--- config.mk ---
export PLATFORM = ihp-sg13g2
export DESIGN_NAME = fetch_controller
export DESIGN_NICKNAME = d
export VERILOG_FILES = /design/src/rtl/fetch_pkg.sv /design/src/rtl/fetch_controller.sv
export SDC_FILE = /design/constraint.sdc
export NUM_CORES = 1
export LEC_CHECK = 0
export BUFFER_PORTS_ARGS = -buffer_cell sg13g2_buf_1
export CORE_MARGIN = 25
export CORE_UTILIZATION = 50
export CTS_CLUSTER_DIAMETER = 100
export DETAILED_ROUTE_END_ITERATION = 10
export PLACE_DENSITY = 0.81
export SETUP_SLACK_MARGIN = 0.1
export SLEW_MARGIN = 20
export SYNTH_ARGS = -nofsm -noshare
export SYNTH_HDL_FRONTEND = slang
export SYNTH_SLANG_ARGS = --single-unit
--- constraint.sdc ---
create_clock -name clk -period 1.25 [get_ports clk]
set_input_delay 0.3125 -clock clk [delete_from_list [all_inputs] [get_ports clk]]
set_output_delay 0.3125 -clock clk [all_outputs]
set_load 0.02 [all_outputs]
--- src/rtl/fetch_pkg.sv ---
`default_nettype none
// ============================================================================
// Module   : fetch_pkg
// Purpose  : Shared types and default constants for the instruction fetch
//            controller: FSM state encoding, default reset PC, default halt
//            instruction encoding and wait-counter width.
// Revision : 1.0 - initial release
// ============================================================================
package fetch_pkg;

  typedef enum logic [1:0] {
    ST_IDLE   = 2'd0,
    ST_ADDR   = 2'd1,
    ST_VALID  = 2'd2,
    ST_HALTED = 2'd3
  } fetch_state_t;

  localparam logic [7:0]  c_reset_pc_default  = 8'h00;
  localparam logic [31:0] c_halt_word_default = 32'hFFFF_FFFF;

  // Wide enough for the largest legal WAIT_CYCLES (15).
  localparam int          c_wait_cnt_w        = 4;

endpackage : fetch_pkg
`default_nettype wire

--- src/rtl/fetch_controller.sv ---
`default_nettype none
// ============================================================================
// Module   : fetch_controller
// Purpose  : Instruction fetch sequencer. Presents pc to instruction memory,
//            waits WAIT_CYCLES cycles, captures the returned word into instr
//            and holds it (instr_valid) until the consumer acknowledges it.
//            Supports branch redirects and stops permanently on HALT_WORD.
// Ports    : clk, reset (sync, active-high)
//            fetch_req, branch_valid, branch_target, instr_ack, read_data (in)
//            inst_address, instr, instr_valid, pc, halted, fetch_count (out)
// Config   : FETCH_PERF_CNT_EN - when defined, fetch_count counts accepted
//            instructions (saturating); otherwise it is tied to zero.
// Revision : 1.0 - initial release
// ============================================================================
module fetch_controller
  import fetch_pkg::*;
#(
  parameter int                 ADDR_W      = 8,
  parameter int                 DATA_W      = 32,
  parameter logic [ADDR_W-1:0]  RESET_PC    = ADDR_W'(c_reset_pc_default),
  parameter int                 WAIT_CYCLES = 1,
  parameter logic [DATA_W-1:0]  HALT_WORD   = DATA_W'(c_halt_word_default)
) (
  input  logic              clk,
  input  logic              reset,
  input  logic              fetch_req,
  input  logic              branch_valid,
  input  logic [ADDR_W-1:0] branch_target,
  input  logic              instr_ack,
  input  logic [DATA_W-1:0] read_data,
  output logic [ADDR_W-1:0] inst_address,
  output logic [DATA_W-1:0] instr,
  output logic              instr_valid,
  output logic [ADDR_W-1:0] pc,
  output logic              halted,
  output logic [15:0]       fetch_count
);

  localparam logic [c_wait_cnt_w-1:0] c_wait_reload = c_wait_cnt_w'(WAIT_CYCLES - 1);

  fetch_state_t            r_state;
  logic [ADDR_W-1:0]       r_pc;
  logic [DATA_W-1:0]       r_instr;
  logic                    r_instr_valid;
  logic                    r_halted;
  logic [c_wait_cnt_w-1:0] r_wait_cnt;

  logic                    w_accept;
  logic [ADDR_W-1:0]       w_seq_pc;

  assign w_accept = (r_state == ST_VALID) && instr_ack;
  // Natural width wrap gives the modulo-2^ADDR_W increment.
  assign w_seq_pc = r_pc + ADDR_W'(1);

  always_ff @(posedge clk) begin
    if (reset) begin
      r_state       <= ST_IDLE;
      r_pc          <= RESET_PC;
      r_instr       <= '0;
      r_instr_valid <= 1'b0;
      r_halted      <= 1'b0;
      r_wait_cnt    <= '0;
    end else begin
      case (r_state)
        ST_IDLE: begin
          // A branch arriving with the request redirects the fetch itself.
          if (branch_valid) begin
            r_pc <= branch_target;
          end
          if (fetch_req) begin
            r_state    <= ST_ADDR;
            r_wait_cnt <= c_wait_reload;
          end
        end

        ST_ADDR: begin
          if (branch_valid) begin
            // Abort the in-flight read and restart the wait on the new address.
            r_pc       <= branch_target;
            r_wait_cnt <= c_wait_reload;
          end else if (r_wait_cnt == '0) begin
            r_instr       <= read_data;
            r_instr_valid <= 1'b1;
            r_state       <= ST_VALID;
          end else begin
            r_wait_cnt <= r_wait_cnt - 1'b1;
          end
        end

        ST_VALID: begin
          // Without an ack everything holds, including against branches.
          if (instr_ack) begin
            r_instr_valid <= 1'b0;
            if (r_instr == HALT_WORD) begin
              r_state  <= ST_HALTED;
              r_halted <= 1'b1;
            end else begin
              r_pc <= branch_valid ? branch_target : w_seq_pc;
              if (fetch_req) begin
                r_state    <= ST_ADDR;
                r_wait_cnt <= c_wait_reload;
              end else begin
                r_state <= ST_IDLE;
              end
            end
          end
        end

        ST_HALTED: begin
          r_halted      <= 1'b1;
          r_instr_valid <= 1'b0;
        end

        default: begin
          r_state <= ST_IDLE;
        end
      endcase
    end
  end

`ifdef FETCH_PERF_CNT_EN
  logic [15:0] r_fetch_count;

  always_ff @(posedge clk) begin
    if (reset) begin
      r_fetch_count <= 16'h0000;
    end else if (w_accept && (r_fetch_count != 16'hFFFF)) begin
      r_fetch_count <= r_fetch_count + 16'h0001;
    end
  end

  assign fetch_count = r_fetch_count;
`else
  assign fetch_count = 16'h0000;
`endif

  assign inst_address = r_pc;
  assign pc           = r_pc;
  assign instr        = r_instr;
  assign instr_valid  = r_instr_valid;
  assign halted       = r_halted;

endmodule : fetch_controller
`default_nettype wire
; Word-level counts from Yosys, hierarchy flattened
; Cells that the tools add are included.
[op_classes]
n_mul = 0
shifts = 0
n_lt_le_gt_ge = 0
reduce_logical = 13
bitwise_logic = 1
div_mod_pow = 0
n_eq_ne = 12
n_addsub = 2
muxes = 25
[ops]
columns = cell, count
row1 = "32-bit == test, second input constant", 1
row2 = 8-bit two-way mux, 4
row3 = 4-bit two-way mux, 5
row4 = 8-bit case mux with 2 select lines, 1
row5 = 4-bit case mux with 3 select lines, 1
row6 = 4-bit AND reduction, 3
row7 = 2-bit two-way mux, 5
row8 = "2-bit != test, second input constant", 5
row9 = "8-bit by 1-bit adder with 8-bit output, second input constant", 1
row10 = 1-bit two-way mux, 6
row11 = 2-bit case mux with 3 select lines, 1
row12 = 3-bit AND reduction, 2
row13 = 3-bit nonzero test, 2
row14 = 5-bit AND reduction, 1
row15 = "2-bit == test, second input constant", 2
row16 = 4-bit zero test, 1
row17 = "2-bit by 1-bit != test with 1-bit output, second input constant", 2
row18 = 2-bit nonzero test, 2
row19 = "4-bit by 1-bit subtractor with 4-bit output, second input constant", 1
row20 = "3-bit != test, second input constant", 1
row21 = 1-bit case mux with 3 select lines, 1
row22 = "2-bit by 1-bit == test with 1-bit output, second input constant", 1
row23 = 2-bit zero test, 1
row24 = 1-bit case mux with 2 select lines, 1
row25 = other kinds (2), 2
[word_totals]
mem_bits_ro = 0
wordCells = 59
mem_count = 0
register_bits = 48
output_inout_bits = 66
ram_bits = 0
latchBits = 0
in_bits = 45

; Longest topological paths before layout
; Gate-level depths: netlist of run 1.
[depth]
word_depth = 5
ltp_mapped = 7
mapped_depth_nobuf = 5

; Worst setup path before layout of run 1
; No wires, ideal clock.
[synth_path]
kind = register to register
startpoint = reg r_instr[25], in the netlist instr[25]
endpoint = reg r_pc[1], in the netlist inst_address[1]
stages_incl_launch_ff = 6
path_slack_ns = 0.125
n_path_buf = 0
t_required_ns = 1.131
setup_time_ns = 0.119
t_arrival_ns = 1.006
period_less_slack_ns = 1.125
cell_sequence = dfrbpq_1 > nand4_1 > nor4_2 > a21o_2 > a21oi_2 > a21o_1
[synth_between]
elab_chain_cells = 3
[synth_rtl]
columns = item, line
row1 = from (decl), fetch_controller.sv:43  ; logic [DATA_W-1:0] r_instr;
row2 = from (signal assigned), fetch_controller.sv:82  ; r_instr <= read_data;
row3 = 32-bit == test, fetch_controller.sv:94  ; if (r_instr == HALT_WORD) begin
row4 = 2-bit != test (no source line), --
row5 = 4-bit AND reduction (no source line), --
row6 = to (signal assigned), fetch_controller.sv:68  ; r_pc <= branch_target;
row7 = to (signal assigned), fetch_controller.sv:79  ; r_pc <= branch_target;
row8 = to (signal assigned), fetch_controller.sv:98  ; r_pc <= branch_valid ? branch_target : w_seq_pc;
row9 = to (decl), fetch_controller.sv:42  ; logic [ADDR_W-1:0] r_pc;
; No other way between the ends.
; A chain may end at the register's enable or synchronous reset.

; Worst setup path after layout of run 1
[layout_path]
startpoint = reg r_instr[14], in the netlist instr[14]
endpoint = reg r_pc[1], in the netlist inst_address[1]
; Same word-level chain as after synthesis.

==> impl_metrics.csv, run 1 <==
group,metric,value,unit
worst_setup_path,worstPathRequired,1370,ps
sta,finClkSkew,6.45,ps
worst_setup_path,cpMaxStageDelayCell,"dfrbpq_2",
clock_network,path_clk_slew,50,ps
sta,drv_fanout,0,
clock_network,clockBufferDepth,2,
detailed_routing,postRouteAntennaNets,0,
cells_and_area,nFillCells,478,
detailed_routing,wl,11.3,mm
yosys,synth_cell_types,30,
status,status,"finished clean",
floorplanning,die_w,147,um
cells_and_area,num_antenna_cells,0,
worst_setup_path,startpoint_type,"flip-flop",
yosys,synth-seq-cells,48,
job,max_cap_violations,0,
place,postPlaceCellArea,0.00581,mm^2
grt,grt_antenna_before_repair,0,
worst_setup_path,slowest_delay,200,ps
worst_setup_path,cp_top_family,"compound AO/OA/AOI/OAI gates",
floorplanning,core_area,0.00907,mm^2
cells_and_area,syn_to_final_growth,28.8,%
yosys,syn-mean-instance-area,15.1,um^2
floorplanning,die_area,0.0216,mm^2
floorplanning,rows,25,
grt,grt_first_pass_wirelength,17.2,mm
detailed_routing,vias,2500,
worst_setup_path,crit_fanout,6,
place,dp_hpwl,9.33,mm
cells_and_area,fin_area,0.00605,mm^2
sta,finalMaxSlewViolations,0,
clock_network,htreeDepth,3,
floorplanning,ioPinCount,111,
floorplanning,start_util,51.7,%
grt,grt.overflow.total,0,
detailed_routing,drc,0,
clock_network,numClockSinks,48,
worst_setup_path,endpoint_kind,"flip-flop",
clock_network,cts_tree,"built",
yosys,synth_warnings,1,
power_and_ir_drop,peakVddDrop,0.00734,V
clock_network,cts_hold_buf,0,
yosys,yosys-top-cells-count,"nand2_1 (85), a21oi_1 (53), dfrbpq_1 (48), buf_1 (32)",
worst_setup_path,critPathKind,"flip-flop to flip-flop",
min_path,min_path_type,"input port to flip-flop",
yosys,synth_top_cell_area_share,50.1,%
yosys,synth_top_area_cell,"dfrbpq_1",
place,place_congestion,0.521,
clock_network,clk_latency,230,ps
cells_and_area,finalCoreUtilization,66.6,%
detailed_routing,firstDrtPassIters,4,
worst_setup_path,worstPathCellList,"nand4_1 > nor4_2 > buf_2 > a21o_2 > a21oi_2 > a21o_1",
worst_setup_path,path_buf_inv,1,
clock_network,cts_buffers,9,
cells_and_area,multi_input_area,0.00200,mm^2
yosys,ys.flop_type,"dfrbpq_1",
sta,tightest_slew,288,ps
grt,grt_pass1_vias,2559,
yosys,yosysSeqAreaShare,50.1,%
yosys,yosys-top-cells-area,"dfrbpq_1 (50%), nand2_1 (13%), a21oi_1 (10%), buf_1 (4.9%), nand4_1 (3.0%)",
sta,max_freq,852,MHz
power_and_ir_drop,leakage,212,nW
cells_and_area,drive_gt1_share,8.98,%
sta,maxSlewHeadroom,88.5,%
sta,hold_viol,0,
power_and_ir_drop,power_density,519,mW/mm^2
place,io_buffers,94,
floorplanning,die_h,147,um
sta,finalCriticalPeriod,1170,ps
worst_setup_path,critPathArrivalTime,1300,ps
floorplanning,nWellTaps,0,
detailed_routing,drt_iter0_drc,174,
grt,grt_usage,7.25,%
yosys,syn_inst,310,
sta,rsz0062_at_grt,"yes",
clock_network,root_buffer,"buf_4",
yosys,synth_most_common_cell,"nand2_1",
grt,grt_max_degree,9,
detailed_routing,routedWlPerCell,23.6,um
sta,setup_viol,0,
cells_and_area,register_area,0.00237,mm^2
sta,fin_crit_sh,93.9,%
cells_and_area,nets,526,
detailed_routing,vias_per_cell,5.22,
yosys,synth_area,0.00469,mm^2
## worst register-to-register path: stages, from the launching register on
cell and delay, ps:
dfrbpq_2 200, nand4_1 150, nor4_2 200, buf_2 160, a21o_2 120, a21oi_2 100
a21o_1 140
## cell families (layout without fill, tap and decap cells)
group | count (synthesis) | count (layout) | synth area share, %
compound gates | 81 | 81 | 16.9
buf+inv | 42 | 149 | 7.50
flops | 48 | 48 | 50.1
mux | 1 | 1 | 0.387
other cells | 2 | 64 | 0.309
simple gates | 136 | 136 | 24.8
## stage by stage
step	cells	power [mW]	setup TNS, ps	hold WS [ps]	setup slack, ps
6_report	479	3.14	0	246	75.7
5_1_grt	479	3.26	-95.1	220	-22.7
4_1_cts	476	3.15	0	232	83.2
3_5_place_dp	462	2.56	-10.3	277	-10.3
3_3_place_gp	462	2.55	0	268	32.7
2_1_floorplan	372	2.44	0	259	125
## layer usage
layer	routed length, um	vias to the layer above	global-route usage (%)
Metal4	362	0	0
Metal3	4530	72	10.2
Metal5	0	-	0
Metal1	-	1352	-
Metal2	6420	1076	20.0
## area by class of cell
type | instances | share of cell area [%]
inverters | 4 | 0.360
flip-flops and latches | 48 | 39.2
repair buffers | 136 | 17.4
tie cells | 64 | 7.68
clock buffers | 9 | 2.16
multi-input cells | 218 | 33.2
## worst paths after layout
check,cells after the start,slack [ps],end,from
min reg2reg,2,290,halted,halted
min,3,250,instr[16],read_data[16]
max,6,80,inst_address[1],instr[14]
max reg2reg,6,80,inst_address[1],instr[14]
## state kept, by name, summed over array words and instances (netlist names)
register      flops
instr            32
inst_address      8
r_wait_cnt        4
r_state           2
halted            1
instr_valid       1
## layout by cell type, fill, tap and decap left out, types with 4 or more instances in the layout
| master | n |
|---|---|
| buf_1 | 126 |
| nand2_1 | 85 |
| a21oi_1 | 49 |
| tiehi | 48 |
| dfrbpq_1 | 38 |
| tielo | 16 |
| nand4_1 | 13 |
| o21ai_1 | 13 |
| a21o_1 | 10 |
| buf_4 | 10 |
| dfrbpq_2 | 10 |
| nand2b_1 | 6 |
| buf_2 | 6 |
| nor2b_1 | 5 |
| a21oi_2 | 5 |
| nor3_1 | 5 |
| inv_1 | 4 |
## where the power goes
group	total (mW)	switching (mW)	internal, mW
combinational	0.359	0.236	0.123
sequential	2.19	0.0325	2.16
clock	0.586	0.321	0.265
## repair_timing
| item | in CTS | in global routing |
|---|---|---|
| gates resized for setup | 13 | 5 |
| endpoints found under the setup margin | 16 | 16 |
| pin swaps | 8 | 13 |
| setup buffers | 5 | 3 |
(Power assumes the default switching activity.)
==> inputs of run 2 (changes only) <==
--- a/config.mk
+++ b/config.mk
@@ -6,7 +6,7 @@
 export NUM_CORES = 1
 export LEC_CHECK = 0
 export BUFFER_PORTS_ARGS = -buffer_cell sg13g2_buf_1
-export CORE_MARGIN = 25
+export CORE_MARGIN = 24
 export CORE_UTILIZATION = 50
 export CTS_CLUSTER_DIAMETER = 100
 export DETAILED_ROUTE_END_ITERATION = 10
==> impl_metrics.csv, run 2 (synthesized netlist as in run 1, its figures left out) <==
group,metric,value,unit
floorplanning,rows,24,
sta,hold_viol,0,
cells_and_area,num_antenna_cells,0,
place,io_buffers,94,
cells_and_area,final_cell_mix,"buf_1 (123), nand2_1 (85), a21oi_1 (49), tiehi (48), dfrbpq_1 (39)",
grt,grt_max_degree,9,
worst_setup_path,critPathArrivalTime,1290,ps
place,dp_hpwl,9.41,mm
power_and_ir_drop,intPower,2.54,mW
floorplanning,start_util,53.6,%
worst_setup_path,rrSetupSlack,70,ps
detailed_routing,routed-wl-metal4,401,um
job,max_cap_violations,0,
worst_setup_path,worstSetupStartpoint,"instr[13]",
worst_setup_path,endpoint_kind,"flip-flop",
place,place_congestion,0.540,
power_and_ir_drop,p_sw_share,18.9,%
sta,tightest_slew,232,ps
detailed_routing,wl_metal2,6.10,mm
floorplanning,die_area,0.0210,mm^2
place,dpl_worst_slack,-12.3,ps
clock_network,path_clk_slew,50,ps
sta,setup_viol,0,
grt,grt_first_pass_wirelength,17.6,mm
detailed_routing,drc,0,
floorplanning,ioPinCount,111,
worst_setup_path,reg2reg_depth,6,
grt,grt.overflow.total,0,
power_and_ir_drop,power_switching,0.592,mW
sta,fin_crit_sh,94.4,%
worst_setup_path,crit_fanout,6,
worst_setup_path,critPathKind,"flip-flop to flip-flop",
detailed_routing,top_layer_used,"Metal5",
min_path,hold_path_depth,3,
grt,grt_usage,7.37,%
power_and_ir_drop,combinationalPowerShare,11.3,%
cells_and_area,drive_gt1_share,9.21,%
clock_network,cts_buffers,9,
cells_and_area,largest_reg_flops,32,
cells_and_area,mostFrequentLayoutCell,"buf_1",
detailed_routing,routed-wl-metal3,4.87,mm
power_and_ir_drop,power,3.14,mW
sta,maxSlewHeadroom,90.8,%
grt,grt_pass1_vias,2633,
cells_and_area,nets,525,
grt,grt_antenna_before_repair,0,
cells_and_area,syn_to_final_growth,28.1,%
power_and_ir_drop,p_seq_share,69.9,%
clock_network,clk_latency,220,ps
detailed_routing,vias_per_cell,5.36,
detailed_routing,drt_iter0_drc,222,
worst_setup_path,rr_startpoint,"instr[13]",
sta,max_freq,847,MHz
floorplanning,core_area,0.00875,mm^2
detailed_routing,wl,11.4,mm
clock_network,htreeDepth,3,
power_and_ir_drop,leakage,185,nW
sta,finalWorstSetupSlack,70.0,ps
detailed_routing,vias,2563,
worst_setup_path,startpoint_type,"flip-flop",
min_path,worstHoldStart,"read_data[15]",
status,status,"finished clean",
clock_network,root_buffer,"buf_4",
min_path,min_delay_worst_endpoint,"instr[15]",
sta,finClkSkew,5.33,ps
floorplanning,nWellTaps,0,
detailed_routing,routedWlPerCell,23.8,um
power_and_ir_drop,power_density,522,mW/mm^2
min_path,min_path_type,"input port to flip-flop",
power_and_ir_drop,peakVddDrop,0.00717,V
worst_setup_path,reg2reg_to,"inst_address[6]",
worst_setup_path,worstPathRequired,1360,ps
clock_network,clockBufferDepth,2,
floorplanning,die_w,145,um
sta,finalMaxSlewViolations,0,
floorplanning,die_h,145,um
detailed_routing,postRouteAntennaNets,0,
sta,finalCriticalPeriod,1180,ps
power_and_ir_drop,p_clk_share,18.8,%
clock_network,numClockSinks,48,
sta,rsz0062_at_grt,"yes",
detailed_routing,firstDrtPassIters,4,
clock_network,cts_tree,"built",
sta,drv_fanout,0,
-- run 2: cell types whose count changed in the layout (fill, tap and decap cells not counted), sizes merged --
cell	before	now
buf	145	144
-- run 2: power groups by stage --
stage	sequential [mW]	clock, mW	combinational (mW)
detailed placement	2.22	0	0.342
global route	2.19	0.669	0.398
global placement	2.21	0	0.336
finish	2.19	0.588	0.355
CTS	2.19	0.611	0.347
floorplan	2.25	0	0.191
-- run 2: worst max-delay path, cell delays in order (launching register included) --
cell and delay [ps]:
dfrbpq_2 200, nand4_1 160, nor4_2 190, buf_2 150, a21o_2 120, a21oi_2 110
a21o_1 150
-- run 2: worst max-delay path by stage --
stage,end,slack [ps],cells past startpoint
after CTS,inst_address[2],60,6
after detailed placement,instr[24],-10,7
after global routing,inst_address[6],10,6
after floorplan,inst_address[1],130,5
after global placement,instr[7],20,7
final,inst_address[6],70,6
-- run 2: area by class of cell --
type | count | area (um^2)
fill | 484 | 2740
sequential | 48 | 2370
multi-input combinational | 218 | 2010
timing repair buffer | 135 | 1010
tie | 64 | 464
clock buffer | 9 | 131
inverter | 4 | 21.8
-- run 2: stage by stage --
step	cell area, um^2	std cells	utilization (%)	TNS (ps)	hold slack, ps
after floorplan	5140	372	-	0	259
after global placement	5790	465	66.1	0	271
after detailed placement	5790	465	66.1	-28.0	272
after CTS	5960	477	68.1	0	235
after global routing	6010	478	68.7	0	229
final	6010	478	68.7	0	251
-- run 2: timing repair --
action | CTS | global route
pin swaps | 9 | 12
resized for setup | 5 | 15
endpoints found under the setup margin | 15 | 45
hold buffers | 0 | 0
hold endpoints to repair | 0 | 0
setup buffers | 3 | 1
-- run 2: metal layers --
metal	vias to the layer above	track usage, %
Metal1	1348	-
Metal2	1136	19.1
Metal3	76	11.3
Metal4	3	0.0429
Metal5	-	0
==> inputs of run 3 (changes only) <==
--- a/config.mk
+++ b/config.mk
@@ -11,6 +11,7 @@
 export CTS_CLUSTER_DIAMETER = 100
 export DETAILED_ROUTE_END_ITERATION = 10
 export PLACE_DENSITY = 0.81
+export REMOVE_ABC_BUFFERS = 1
 export SETUP_SLACK_MARGIN = 0.1
 export SLEW_MARGIN = 20
 export SYNTH_ARGS = -nofsm -noshare
==> constraint.sdc (replaced) <==
create_clock -name clk -period 1.25 [get_ports clk]
set_input_delay 0.125 -clock clk [delete_from_list [all_inputs] [get_ports clk]]
set_output_delay 0.125 -clock clk [all_outputs]
set_load 0.02 [all_outputs]
==> impl_metrics.csv, run 3 (synthesized netlist as in run 1, its figures left out) <==
group,metric,value,unit
status,status,"finished clean",
worst_setup_path,worstPathRequired,1360,ps
power_and_ir_drop,peakVddDrop,0.00503,V
sta,finalMaxSlewViolations,0,
cells_and_area,mostFrequentLayoutCell,"buf_1",
cells_and_area,final_cell_mix,"buf_1 (126), nand2_1 (85), a21oi_1 (52), tiehi (48), dfrbpq_1 (27)",
cells_and_area,syn_to_final_growth,28.8,%
worst_setup_path,reg2reg_depth,6,
grt,grt_pass1_vias,2512,
sta,hold_viol,0,
grt,grt_first_pass_wirelength,17.3,mm
floorplanning,nWellTaps,0,
worst_setup_path,reg2reg_to,"inst_address[3]",
clock_network,clk_latency,230,ps
grt,grt_max_degree,9,
worst_setup_path,rr_startpoint,"instr[22]",
detailed_routing,wl,11.4,mm
sta,finClkSkew,7.08,ps
detailed_routing,postRouteAntennaNets,0,
power_and_ir_drop,leakage,189,nW
clock_network,path_clk_slew,50,ps
floorplanning,die_h,145,um
worst_setup_path,worstSetupStartpoint,"instr[22]",
clock_network,root_buffer,"buf_4",
sta,tns,0,ps
worst_setup_path,critPathKind,"flip-flop to flip-flop",
detailed_routing,firstDrtPassIters,4,
detailed_routing,drt_iter0_drc,195,
sta,max_freq,891,MHz
floorplanning,die_w,145,um
sta,maxSlewHeadroom,89.2,%
detailed_routing,wl_metal2,6.11,mm
sta,rsz0062_at_grt,"yes",
worst_setup_path,endpoint_kind,"flip-flop",
cells_and_area,largest_reg_flops,32,
worst_setup_path,rrSetupSlack,130,ps
grt,grt_usage,7.41,%
place,dp_hpwl,9.56,mm
cells_and_area,fin_cells,481,
floorplanning,rows,24,
detailed_routing,drc,0,
grt,grt_antenna_before_repair,0,
cells_and_area,multi_input_area,0.00200,mm^2
floorplanning,ioPinCount,111,
grt,grt.overflow.total,0,
detailed_routing,routedWlPerCell,23.8,um
sta,finalCriticalPeriod,1120,ps
cells_and_area,num_antenna_cells,0,
cells_and_area,drive_gt1_share,11.4,%
worst_setup_path,startpoint_type,"flip-flop",
floorplanning,die_area,0.0210,mm^2
sta,fin_crit_sh,89.8,%
sta,setup_viol,0,
min_path,min_path_type,"input port to flip-flop",
floorplanning,core_area,0.00875,mm^2
cells_and_area,register_area,0.00239,mm^2
cells_and_area,nets,528,
clock_network,htreeDepth,3,
cells_and_area,nFillCells,465,
place,dp.cells,461,
place,io_buffers,94,
sta,drv_fanout,0,
sta,tightest_slew,271,ps
detailed_routing,routed-wl-metal4,297,um
detailed_routing,routed-wl-metal3,5.02,mm
clock_network,numClockSinks,48,
detailed_routing,vias,2502,
clock_network,cts_tree,"built",
worst_setup_path,critPathArrivalTime,1240,ps
clock_network,cts_buffers,9,
floorplanning,start_util,53.6,%
power_and_ir_drop,power_density,518,mW/mm^2
clock_network,clockBufferDepth,2,
place,place_congestion,0.570,
worst_setup_path,crit_end,"inst_address[3]",
job,max_cap_violations,0,
detailed_routing,vias_per_cell,5.20,
worst_setup_path,crit_fanout,6,
## run 3: cell type report
| class | count | share of cell area [%] |
|---|---|---|
| Tie cell | 64 | 7.68 |
| Timing Repair Buffer | 138 | 17.3 |
| Clock buffer | 9 | 2.16 |
| Inverter | 4 | 0.360 |
| Sequential cell | 48 | 39.5 |
| Multi-Input combinational cell | 218 | 33.0 |
## run 3: layer usage
| metal | up-vias | part of all wire, % | track usage [%] |
|---|---|---|---|
| Metal1 | 1361 | - | - |
| Metal2 | 1088 | 53 | 19.2 |
| Metal3 | 53 | 44 | 11.4 |
| Metal4 | 0 | 2.6 | 0 |
| Metal5 | - | 0 | 0 |
## run 3: worst min path at each step
stage | from | to | cells past startpoint
after CTS | read_data[2] | instr[2] | 3
after global routing | read_data[4] | instr[4] | 3
final | read_data[22] | instr[22] | 3
after detailed placement | r_wait_cnt[3] | r_wait_cnt[3] | 2
after global placement | r_wait_cnt[3] | r_wait_cnt[3] | 2
after floorplan | reset | inst_address[0] | 1
## run 3: stage by stage
| stage | hold WS, ps | worst slack (ps) | power (mW) | util [%] | instance area, um^2 |
|---|---|---|---|---|---|
| 3_5_place_dp | 273 | -5.76 | 2.56 | 65.6 | 5740 |
| 5_1_grt | 41.4 | 48.8 | 3.25 | 69.1 | 6050 |
| 2_1_floorplan | 178 | 73.3 | 2.40 | - | 4810 |
| 6_report | 60.4 | 127 | 3.13 | 69.1 | 6050 |
| 4_1_cts | 47.9 | 101 | 3.12 | 67.4 | 5900 |
| 3_3_place_gp | 268 | 27.1 | 2.55 | 65.5 | 5740 |
## run 3: what timing repair did
action | 4_1_cts | 5_1_grt
setup buffers | 2 | 9
pin swaps | 4 | 13
resized for setup | 3 | 34
setup endpoints to repair | 21 | 45
hold endpoints to repair | 0 | 0
hold buffers | 0 | 0
## run 3: report_power, final
group / switching, mW / internal, mW
Sequential: 0.0336 / 2.17
Clock: 0.308 / 0.265
Combinational: 0.238 / 0.121
## run 3: critical path, cell delays in order (launching register included)
cell,delay [ps]
dfrbpq_2,200
nand4_1,150
nor4_2,180
buf_2,120
a21o_2,110
a21oi_2,110
a21o_1,130
